===== src/rtl/cache_pkg.sv =====
// -----------------------------------------------------------------------------
// cache_pkg
// Shared definitions for the cache miss fill engine: block geometry, the fill
// FSM state type, cache-select encodings and a block-base helper.
// -----------------------------------------------------------------------------
package cache_pkg;

    localparam int ADDR_W            = 16;
    localparam int DATA_W            = 16;
    localparam int WORDS_PER_BLOCK   = 8;
    localparam int BLOCK_OFFSET_BITS = 4;

    localparam logic SEL_ICACHE = 1'b0;
    localparam logic SEL_DCACHE = 1'b1;

    typedef enum logic [1:0] {
        IDLE = 2'd0,
        FILL = 2'd1,
        DONE = 2'd2
    } fill_state_t;

    // Clears the byte offset so the address points at the start of its block.
    function automatic logic [ADDR_W-1:0] block_base(input logic [ADDR_W-1:0] addr);
        return {addr[ADDR_W-1:BLOCK_OFFSET_BITS], {BLOCK_OFFSET_BITS{1'b0}}};
    endfunction

endpackage


===== src/rtl/fill_counter.sv =====
// -----------------------------------------------------------------------------
// fill_counter
// 4-bit up-counter with enable, synchronous clear and a terminal-count flag.
//
// Ports:
//   clk      in   clock
//   rst_n    in   asynchronous active-low reset
//   en       in   increment when high
//   clr      in   synchronous clear (wins over en)
//   count    out  current count
//   tc       out  high while count == TC_VALUE
// -----------------------------------------------------------------------------
module fill_counter #(
    parameter logic [3:0] TC_VALUE = 4'd8
) (
    input  logic       clk,
    input  logic       rst_n,
    input  logic       en,
    input  logic       clr,
    output logic [3:0] count,
    output logic       tc
);

    always_ff @(posedge clk or negedge rst_n) begin
        if (!rst_n) begin
            count <= 4'd0;
        end else if (clr) begin
            count <= 4'd0;
        end else if (en) begin
            count <= count + 4'd1;
        end
    end

    assign tc = (count == TC_VALUE);

endmodule


===== src/rtl/cache_miss_fill_fsm.sv =====
// -----------------------------------------------------------------------------
// cache_miss_fill_fsm
// Memory-side responder for I-cache and D-cache misses. Arbitrates concurrent
// misses (D first), streams one 8-word block from pipelined main memory into
// the selected cache data array, then writes the tag for one cycle.
//
// Ports:
//   clk, rst_n        clock, asynchronous active-low reset
//   i_miss/_addr      I-cache miss request and byte address
//   d_miss/_addr      D-cache miss request and byte address
//   mem_en/mem_addr   one word read request per cycle
//   mem_data_valid    returned word strobe, mem_data returned word
//   fill_we           data array write, fill_word index, fill_data word
//   fill_sel          target cache (0 = I, 1 = D), fill_addr block base
//   tag_we            one-cycle tag/valid write for fill_addr
//   i_stall, d_stall  stage stalls
//
// State | meaning
// IDLE  | waiting for a miss; latches base and sel on acceptance
// FILL  | issuing 8 reads and writing returned words
// DONE  | tag/valid write, counters cleared
// -----------------------------------------------------------------------------
import cache_pkg::*;

module cache_miss_fill_fsm (
    input  logic              clk,
    input  logic              rst_n,
    input  logic              i_miss,
    input  logic [ADDR_W-1:0] i_miss_addr,
    input  logic              d_miss,
    input  logic [ADDR_W-1:0] d_miss_addr,
    output logic              mem_en,
    output logic [ADDR_W-1:0] mem_addr,
    input  logic              mem_data_valid,
    input  logic [DATA_W-1:0] mem_data,
    output logic              fill_we,
    output logic              fill_sel,
    output logic [2:0]        fill_word,
    output logic [ADDR_W-1:0] fill_addr,
    output logic [DATA_W-1:0] fill_data,
    output logic              tag_we,
    output logic              i_stall,
    output logic              d_stall
);

    fill_state_t       state, state_nxt;
    logic [ADDR_W-1:0] base_q, base_nxt;
    logic              sel_q, sel_nxt;

    logic [3:0] issue_cnt, recv_cnt;
    logic       issue_done, recv_last;
    logic       issue_en, recv_en, cnt_clr;
    logic       busy;

    fill_counter #(.TC_VALUE(4'(WORDS_PER_BLOCK))) u_issue_cnt (
        .clk   (clk),
        .rst_n (rst_n),
        .en    (issue_en),
        .clr   (cnt_clr),
        .count (issue_cnt),
        .tc    (issue_done)
    );

    fill_counter #(.TC_VALUE(4'(WORDS_PER_BLOCK - 1))) u_recv_cnt (
        .clk   (clk),
        .rst_n (rst_n),
        .en    (recv_en),
        .clr   (cnt_clr),
        .count (recv_cnt),
        .tc    (recv_last)
    );

    always_ff @(posedge clk or negedge rst_n) begin
        if (!rst_n) begin
            state  <= IDLE;
            base_q <= '0;
            sel_q  <= SEL_ICACHE;
        end else begin
            state  <= state_nxt;
            base_q <= base_nxt;
            sel_q  <= sel_nxt;
        end
    end

    always_comb begin
        state_nxt = state;
        base_nxt  = base_q;
        sel_nxt   = sel_q;
        issue_en  = 1'b0;
        recv_en   = 1'b0;
        cnt_clr   = 1'b0;
        mem_en    = 1'b0;
        mem_addr  = '0;
        fill_we   = 1'b0;
        fill_word = 3'd0;
        tag_we    = 1'b0;

        unique case (state)
            IDLE: begin
                // D wins a tie: it belongs to the older instruction.
                if (d_miss) begin
                    state_nxt = FILL;
                    sel_nxt   = SEL_DCACHE;
                    base_nxt  = block_base(d_miss_addr);
                end else if (i_miss) begin
                    state_nxt = FILL;
                    sel_nxt   = SEL_ICACHE;
                    base_nxt  = block_base(i_miss_addr);
                end
            end
            FILL: begin
                if (!issue_done) begin
                    mem_en   = 1'b1;
                    mem_addr = base_q + {{(ADDR_W-5){1'b0}}, issue_cnt, 1'b0};
                    issue_en = 1'b1;
                end
                // recv_cnt[3] guards against writes past the last word.
                if (mem_data_valid && !recv_cnt[3]) begin
                    fill_we   = 1'b1;
                    fill_word = recv_cnt[2:0];
                    recv_en   = 1'b1;
                    if (recv_last) begin
                        state_nxt = DONE;
                    end
                end
            end
            DONE: begin
                tag_we    = 1'b1;
                cnt_clr   = 1'b1;
                state_nxt = IDLE;
            end
            default: begin
                state_nxt = IDLE;
            end
        endcase
    end

    assign busy      = (state != IDLE);
    assign fill_sel  = sel_q;
    assign fill_addr = base_q;
    assign fill_data = mem_data;
    assign i_stall   = i_miss | (busy & (sel_q == SEL_ICACHE));
    assign d_stall   = d_miss | (busy & (sel_q == SEL_DCACHE));

endmodule

===== config.mk =====
export PLATFORM = asap7
export DESIGN_NAME = cache_miss_fill_fsm
export DESIGN_NICKNAME = d
export VERILOG_FILES = /design/src/rtl/cache_pkg.sv /design/src/rtl/fill_counter.sv /design/src/rtl/cache_miss_fill_fsm.sv
export SDC_FILE = /design/constraint.sdc
export NUM_CORES = 1
export LEC_CHECK = 0
export ABC_CLOCK_PERIOD_IN_PS = 295
export BUFFER_PORTS_ARGS = -buffer_cell BUFx3_ASAP7_75t_R
export CAP_MARGIN = 20
export CORE_UTILIZATION = 47
export CORNER = TC
export DETAILED_ROUTE_END_ITERATION = 8
export PLACE_DENSITY = 0.87
export REMOVE_ABC_BUFFERS = 1
export SETUP_SLACK_MARGIN = 30.0
export SLEW_MARGIN = 15
export SYNTH_ARGS = -nofsm -noshare
export SYNTH_HDL_FRONTEND = slang
export SYNTH_HIERARCHICAL = 1
export SYNTH_MINIMUM_KEEP_SIZE = 0
export SYNTH_SLANG_ARGS = --single-unit

===== constraint.sdc =====
# times in ps, capacitances in fF
create_clock -name clk -period 295 [get_ports clk]
set_input_delay 44.25 -clock clk [delete_from_list [all_inputs] [get_ports clk]]
set_output_delay 44.25 -clock clk [all_outputs]
set_load 0.5 [all_outputs]

# Yosys cells after proc, flatten, opt, wreduce, memory -nomap -nowiden
# Cells that the tools add are included.
dict set report word_totals {
  word_cells 51
  out_inout_bits 57
  reg_bits 27
  inputBits 53
}
dict set report op_classes {
  addsub 3
  n_bitwise 5
  eq_ne 7
  reduce_logical 9
  muxes 22
}
# op count
set ops {}
lappend ops {{$mux W16} 4}
lappend ops {{$add A16 B5 Y16} 1}
lappend ops {{$mux W4} 4}
lappend ops {{$add A4 B1 Y4 const B} 2}
lappend ops {{$mux W2} 4}
lappend ops {{$reduce_bool A2 Y1} 4}
lappend ops {{$mux W1} 7}
lappend ops {{$mux W3} 2}
lappend ops {{$eq A4 B3 Y1 const B} 1}
lappend ops {{$eq A4 B4 Y1 const B} 1}
lappend ops {{$ne A2 B2 Y1 const B} 2}
lappend ops {{$pmux W2 S2} 1}
lappend ops {{$ne A3 B3 Y1 const B} 1}
lappend ops {{$reduce_and A3 Y1} 1}
lappend ops {{$and A1 B1 Y1} 2}
lappend ops {{$eq A2 B1 Y1 const B} 1}
lappend ops {{$eq A2 B2 Y1 const B} 1}
lappend ops {{$logic_not A2 Y1} 1}
lappend ops {{$or A1 B1 Y1} 2}
lappend ops {{$reduce_and A2 Y1} 1}
lappend ops {{$logic_and A1 B1 Y1} 1}
lappend ops {{$logic_not A1 Y1} 1}
lappend ops {{$not A1 Y1} 1}

# Logic depth before layout (Yosys ltp)
# Gate-level depths: netlist of run 1.
dict set report logic_depth {
  ltp_word 6
  mapped_depth 8
  depth_no_buf 7
}

# By module
# The synthesis of run 1 kept the hierarchy.
# mod area_per_inst_um2 seq_area_each_um2 n_inst cells_per_inst
set modules_own_cells {}
lappend modules_own_cells {cache_miss_fill_fsm 19.085 5.686 1 172}
lappend modules_own_cells {{fill_counter (u_issue_cnt)} 3.455 1.516 1 24}
lappend modules_own_cells {{fill_counter (u_recv_cnt)} 3.106 1.516 1 24}

# Worst setup path before layout of run 1
# OpenSTA, ideal clock, no wires.
dict set report synth_path {
  path_type {register -> output}
  from {reg base_q[8] (netlist: fill_addr[8])}
  to {out mem_addr[15]}
  arrival_time_ps 239.5
  n_path_buf 1
  path_stages_with_launch 6
  path_slack_ps 11.2
  required_time_ps 250.8
  path_cell_list {DFFASRHQNx1 > OR4x1 > OR4x1 > BUFx6f > OA211x2 > AO21x2}
}
dict set report synth_via {
  elab_chain_len 3
}
# element line
set synth_lines {}
lappend synth_lines {{from (decl)} cache_miss_fill_fsm.sv:47} ;# logic [ADDR_W-1:0] base_q, base_nxt;
lappend synth_lines {{from (signal assigned)} cache_miss_fill_fsm.sv:80} ;# base_q <= base_nxt;
lappend synth_lines {{$add A16 B5 Y16} cache_miss_fill_fsm.sv:114} ;# mem_addr = base_q + {{(ADDR_W-5){1'b0}}, issue_cnt, 1'b0};
lappend synth_lines {{$mux W16} cache_miss_fill_fsm.sv:112} ;# if (!issue_done) begin
lappend synth_lines {{$mux W16} cache_miss_fill_fsm.sv:98} ;# unique case (state)
lappend synth_lines {{to (decl)} cache_miss_fill_fsm.sv:33} ;# output logic [ADDR_W-1:0] mem_addr,
# No other way between the ends.

# Final worst setup path of run 1
dict set report layout_path {
  from {reg base_q[8] (netlist: fill_addr[8])}
  to {out mem_addr[14]}
}
# The elaborated chain is that of the path after synthesis.

==> results.toml, run 1 <==
[run_status]
status = "finished, violations left"
violations = "setup timing"

[critical_path]
critPathLaunch = "fill_addr[8]"
critical_path.startpoint_type = "register"
crit_chain = "OR4x1, OR4x1, BUFx3, OAI21x1, OA211x2, BUFx3"
arrival_ps = 296
path_delay_family = "simple AND/OR/NAND/NOR gates"
slowest_stage = "DFFASRHQNx1"
max_stage_delay_ps = 71
reg2reg_depth = 9
crit_cells = 6
endpoint_kind = "output pin"
cp_max_fo = 6
path_class = "register to output pin"
rr_endpoint = "u_issue_cnt/count[1]"
cp.required_ps = 251
path_buf_inv = 2
regToRegSetupSlack_ps = 20
endpoint = "mem_addr[14]"
timing.rr.start = "u_issue_cnt/count[3]"

[grt]
grt-ovfl-total = 0
grt_pass1_vias = 2016
grt_first_pass_wirelength_um = 935
grt_start_max_net_pins = 29
grtUsageTotal_pct = 8.42

[synthesis]
synth.top_cell.area_share_pct = 34.0
syn_avg_cell_area_um2 = 0.117
synth_comb_area_leader = "simple AND/OR/NAND/NOR gates"
syn_area_um2 = 25.6
synth_xor_area_share_pct = 3.13
yosys_warnings = 34
ys.flop_type = "DFFASRHQNx1"
synthAdderAreaFrac_pct = 0
synthCells = 220
synth_compound_area_share_pct = 21.7
yosysMostFrequentCell = "INVx1"
synthTopCellsByCount = "INVx1, BUFx2, DFFASRHQNx1"
synthSimpleGateAreaFrac_pct = 23.6
yosys.area.top_type = "DFFASRHQNx1"
synth_cell_types = 29
ys_ff_latch = 23
ys_top_cells_by_area = "DFFASRHQNx1, BUFx2, OA211x2, INVx1, AOI21x1"
ys_seq_area_share_pct = 34.0
async_flop_share_pct = 100

[pwr]
swShare_pct = 35.6
p_seq_share_pct = 23.3
pwr_density_cell_nw_per_um2 = 24100
clockPowerShare_pct = 6.3
peakVddDrop_v = 0.00458
p_int_w = 0.000539
p_leak_nw = 27.2
switchingPower_w = 0.000298
pwr-share-comb_pct = 70.4

[floorplan]
die_x_um = 9.39
initial_core_util_pct = 47.9
dieArea_um2 = 88.1
ios = 110
rows = 27
core_um2 = 53.5
die_y_um = 9.39

[clock_network]
root_buffer = "BUFx2"
cts_tree = "done"
numCtsBuffers = 3
htreeDepth = 1
insertion_delay_ps = 48
clkSlewWorstSetupHoldPaths_ps = 40
numClockSinks = 23
clockBufferDepth = 2

[timing]
drv_slew = 0
fin_crit_sh_pct = 115
maxSlewHeadroom_pct = 56.4
holdWs_ps = 6.29
setup_violations = 15
fmax_mhz = 2940
finalCriticalPeriod_ps = 340
report.final.hold_viol_count = 0
fin_ws_ps = -45.3
clock_skew_ps = 3.33
worstMarginPinSlew_ps = 140
grt_setup_unrepaired = "yes"

[final_layout]
n_antenna_cell = 0
drive_above_1_share_pct = 50.2
nets = 365
area_growth_pct = 35.4
fin_util_pct = 64.9
fin_area_um2 = 34.7

[detailed_routing]
drtPass1Iterations = 3
routed_via_density = 6.02
wl_um = 608
m4WireLength_um = 92
drt_iter0_markers = 24
wl_m3_um = 269
vias = 2199
antenna_left = 0
wl_per_cell_um = 1.67
drc = 0
wl_m2_um = 180

[placed_design]
gp_congestion = 0.522
port_buffers = 64
hpwl_um = 485
place_ws_ps = 9.60
postPlaceCellArea_um2 = 32.9

[flow_run]
max_cap_viol_count = 0

[min_path]
hold_path.class = "input pin to asynchronous set/reset pin"
[sequential cells by signal, summed over array words and instances, names as in the netlist]
register           cells
u_recv_cnt/count       4
fill_sel               1
state                  2
fill_addr             12
u_issue_cnt/count      4
[routing by layer]
layer	part of all wire (%)	global-route usage, %
M4	15	4.29
M7	0	0
M2	30	16.3
M3	44	15.5
M5	7.2	3.65
M6	3.6	3.16
[cells in the final DEF, fill, tap and decap left out, types with 7 or more instances in the layout]
master | synthesis | routed
BUFx3 | 0 | 90
INVx1 | 38 | 35
DFFASRHQNx1 | 23 | 23
TIEHIx1 | 3 | 23
NAND2x1 | 18 | 18
OA211x2 | 17 | 17
AND2x2 | 15 | 15
AOI21x1 | 14 | 14
OR3x1 | 7 | 7
AND3x1 | 7 | 7
AO21x1 | 7 | 7
[power by group through the flow]
stage	Sequential (W)	Combinational (W)	Clock [W]
global placement	0.000198	0.000531	0
global route	0.000197	0.000617	0.0000545
CTS	0.000194	0.000578	0.0000525
finish	0.000195	0.000590	0.0000529
detailed placement	0.000199	0.000538	0
floorplan	0.000224	0.000292	0
[through the flow]
step / power [W] / TNS [ps] / cells
CTS: 0.000824 / -396 / 362
floorplan: 0.000517 / 0 / 213
finish: 0.000838 / -416 / 365
detailed placement: 0.000737 / 0 / 347
global placement: 0.000729 / 0 / 347
global route: 0.000869 / -515 / 365
[worst min-delay path by stage]
stage	to	cells after the start
after floorplan	fill_addr[10]	0
after global placement	fill_addr[13]	1
after detailed placement	fill_addr[13]	1
after CTS	fill_addr[13]	2
after global routing	fill_addr[13]	2
final	fill_addr[13]	2
[cells by family after synthesis]
| group | Yosys count |
|---|---|
| AOI/OAI and AO/OA | 49 |
| xor gates and xnor gates | 5 |
| buffers and inverters | 73 |
| DFF | 23 |
| other | 4 |
| and+or+nand+nor | 66 |
[cell type report]
cell class | count | area (µm²)
clock buffers | 4 | 0.423
fillers | 282 | 18.8
flip-flops and latches | 23 | 8.72
inverters | 42 | 1.98
multi-input cells | 120 | 12.4
tie cells | 28 | 1.22
well taps | 54 | 1.57
repair buffers | 94 | 8.38
[repair_timing]
item | CTS | global route
pin swaps | 9 | 6
gates resized for setup | 8 | 2
gates cloned | 1 | 0
endpoints found under the hold margin | 23 | 0
setup buffers | 9 | 3
hold buffers | 1 | 0
endpoints found under the setup margin | 20 | 23
No activity file was read; power rests on OpenSTA's default activity.
==> inputs of run 2 (changes only) <==
==> constraint.sdc (replaced) <==
# times in ps, capacitances in fF
create_clock -name clk -period 295 [get_ports clk]
set_input_delay 44.25 -clock clk [delete_from_list [all_inputs] [get_ports clk]]
set_output_delay 44.25 -clock clk [all_outputs]
set_load 1 [all_outputs]
==> run 2 against run 1 <==
Net effect: the run still ends with setup timing unresolved; worst setup slack lost 1.4 ps; first-iteration DRC count fell by 13%; core utilization decreased by 0.082 points; sequential share of layout area about the same; combinational power rose by 3%; clock skew down 0.51 ps; clock power decreased by 23%; register-to-register slack gained 3 ps; flip-flop and latch count stayed put; critical endpoint unchanged.
==> results.toml, run 2 (synthesized netlist as in run 1, its figures left out) <==
[run_status]
status = "finished, violations left"
violations = "setup timing"

[critical_path]
path_class = "register to output pin"
critical_path.startpoint_type = "register"
cp.required_ps = 251
cp_max_fo = 5
endpoint_kind = "output pin"
arrival_ps = 297

[clock_network]
clkSlewWorstSetupHoldPaths_ps = 39
root_buffer = "BUFx2"
htreeDepth = 1
clockBufferDepth = 2
numCtsBuffers = 3
insertion_delay_ps = 47
numClockSinks = 23
cts_tree = "done"

[detailed_routing]
routed_via_density = 5.87
drtPass1Iterations = 3
drt_iter0_markers = 21
wl_um = 609
vias = 2149
antenna_left = 0
drc = 0
wl_per_cell_um = 1.66

[timing]
setup_violations = 15
fmax_mhz = 2930
fin_crit_sh_pct = 116
holdWs_ps = 7.01
report.final.hold_viol_count = 0
fin_ws_ps = -46.7
finalCriticalPeriod_ps = 342
worstMarginPinSlew_ps = 139
maxSlewHeadroom_pct = 56.7
clock_skew_ps = 2.82
drv_slew = 0
grt_setup_unrepaired = "yes"

[pwr]
pwr_density_cell_nw_per_um2 = 24300
pwr-share-comb_pct = 72.1
swShare_pct = 37.2
p_leak_nw = 27.3
p_int_w = 0.000529
peakVddDrop_v = 0.00541
p_seq_share_pct = 23.0
switchingPower_w = 0.000314
clockPowerShare_pct = 4.8

[min_path]
hold_path.class = "input pin to asynchronous set/reset pin"

[final_layout]
final_cell_mix = "BUFx3, INVx1, DFFASRHQNx1, TIEHIx1, NAND2x1"
final_common_cell = "BUFx3"
drive_above_1_share_pct = 50.3
n_antenna_cell = 0
largest_reg_flops = 12
fill_cells = 298
nets = 366
area_growth_pct = 35.2

[grt]
grt-ovfl-total = 0
grt_pass1_vias = 2075
grt_first_pass_wirelength_um = 953
grtUsageTotal_pct = 8.55
grt_start_max_net_pins = 29

[floorplan]
die_x_um = 9.39
initial_core_util_pct = 47.9
rows = 27
ios = 110
dieArea_um2 = 88.1
die_y_um = 9.39
core_um2 = 53.5

[placed_design]
port_buffers = 64
hpwl_um = 493
gp_congestion = 0.531
place_ws_ps = 10.9

[flow_run]
max_cap_viol_count = 0
==> run 2: changes by cell type in the layout (fill, tap and decap cells not counted), sizes merged <==
cell and change:
BUF +1
==> run 2: final timing paths <==
path / slack [ps] / from / depth (start not counted) / end
setup / recovery: -47 / fill_addr[10] / 6 / mem_addr[14]
hold / removal: 7 / rst_n / 2 / fill_addr[13]
setup reg to reg: 23 / u_issue_cnt/count[3] / 9 / u_issue_cnt/count[0]
hold reg to reg: 63 / fill_addr[15] / 1 / fill_addr[15]
max in group asynchronous: 262 / rst_n / 2 / u_recv_cnt/count[2]
min in group clk: 21 / i_miss / 3 / fill_sel
==> run 2: power by group through the flow <==
stage / combinational (W) / sequential, W / clock, W
after floorplan: 0.000309 / 0.000224 / 0
after global placement: 0.000556 / 0.000197 / 0
after detailed placement: 0.000563 / 0.000198 / 0
after CTS: 0.000595 / 0.000194 / 0.0000413
after global routing: 0.000633 / 0.000197 / 0.0000432
final: 0.000608 / 0.000194 / 0.0000407
==> run 2: repair_timing <==
action                                  4_1_cts  5_1_grt
hold endpoints to repair                     23        0
endpoints found under the setup margin       20       19
pin swaps                                     8        5
hold buffers                                  1        0
setup buffers                                 9        4
resized for setup                             6        0
==> run 2: layout make-up <==
| type | instances | area (µm²) | share of cell area, % |
|---|---|---|---|
| inverter | 42 | 1.98 | 5.72 |
| timing repair buffer | 95 | 8.47 | 24.4 |
| tap | 54 | 1.57 | 4.54 |
| sequential | 23 | 8.72 | 25.1 |
| multi-input combinational | 120 | 12.4 | 35.8 |
| clock buffer | 4 | 0.292 | 0.841 |
| tie | 28 | 1.22 | 3.53 |
==> run 2: critical path: stages, from the launching register on <==
cell         delay, ps
DFFASRHQNx1         69
OR4x1               47
OR4x1               50
BUFx6f              26
OAI21x1             11
OA211x2             28
BUFx3               17
==> run 2: through the flow <==
stage | total power [W] | std cells | util (%) | cell area, µm² | TNS [ps]
floorplan | 0.000534 | 213 | - | 24.3 | 0
global placement | 0.000753 | 348 | 61.8 | 33.1 | 0
detailed placement | 0.000762 | 348 | 61.8 | 33.1 | 0
CTS | 0.000830 | 362 | 64.1 | 34.3 | -402
global route | 0.000873 | 366 | 64.8 | 34.7 | -502
finish | 0.000842 | 366 | 64.8 | 34.7 | -383
==> run 2: layer usage <==
layer / vias to the layer above / track usage, % / wire length, µm
M5: 26 / 3.75 / 44
M2: 1077 / 16.2 / 191
M3: 138 / 16.1 / 271
M1: 842 / - / -
M7: - / 0 / 0
M6: 6 / 3.16 / 21
M4: 60 / 4.24 / 80
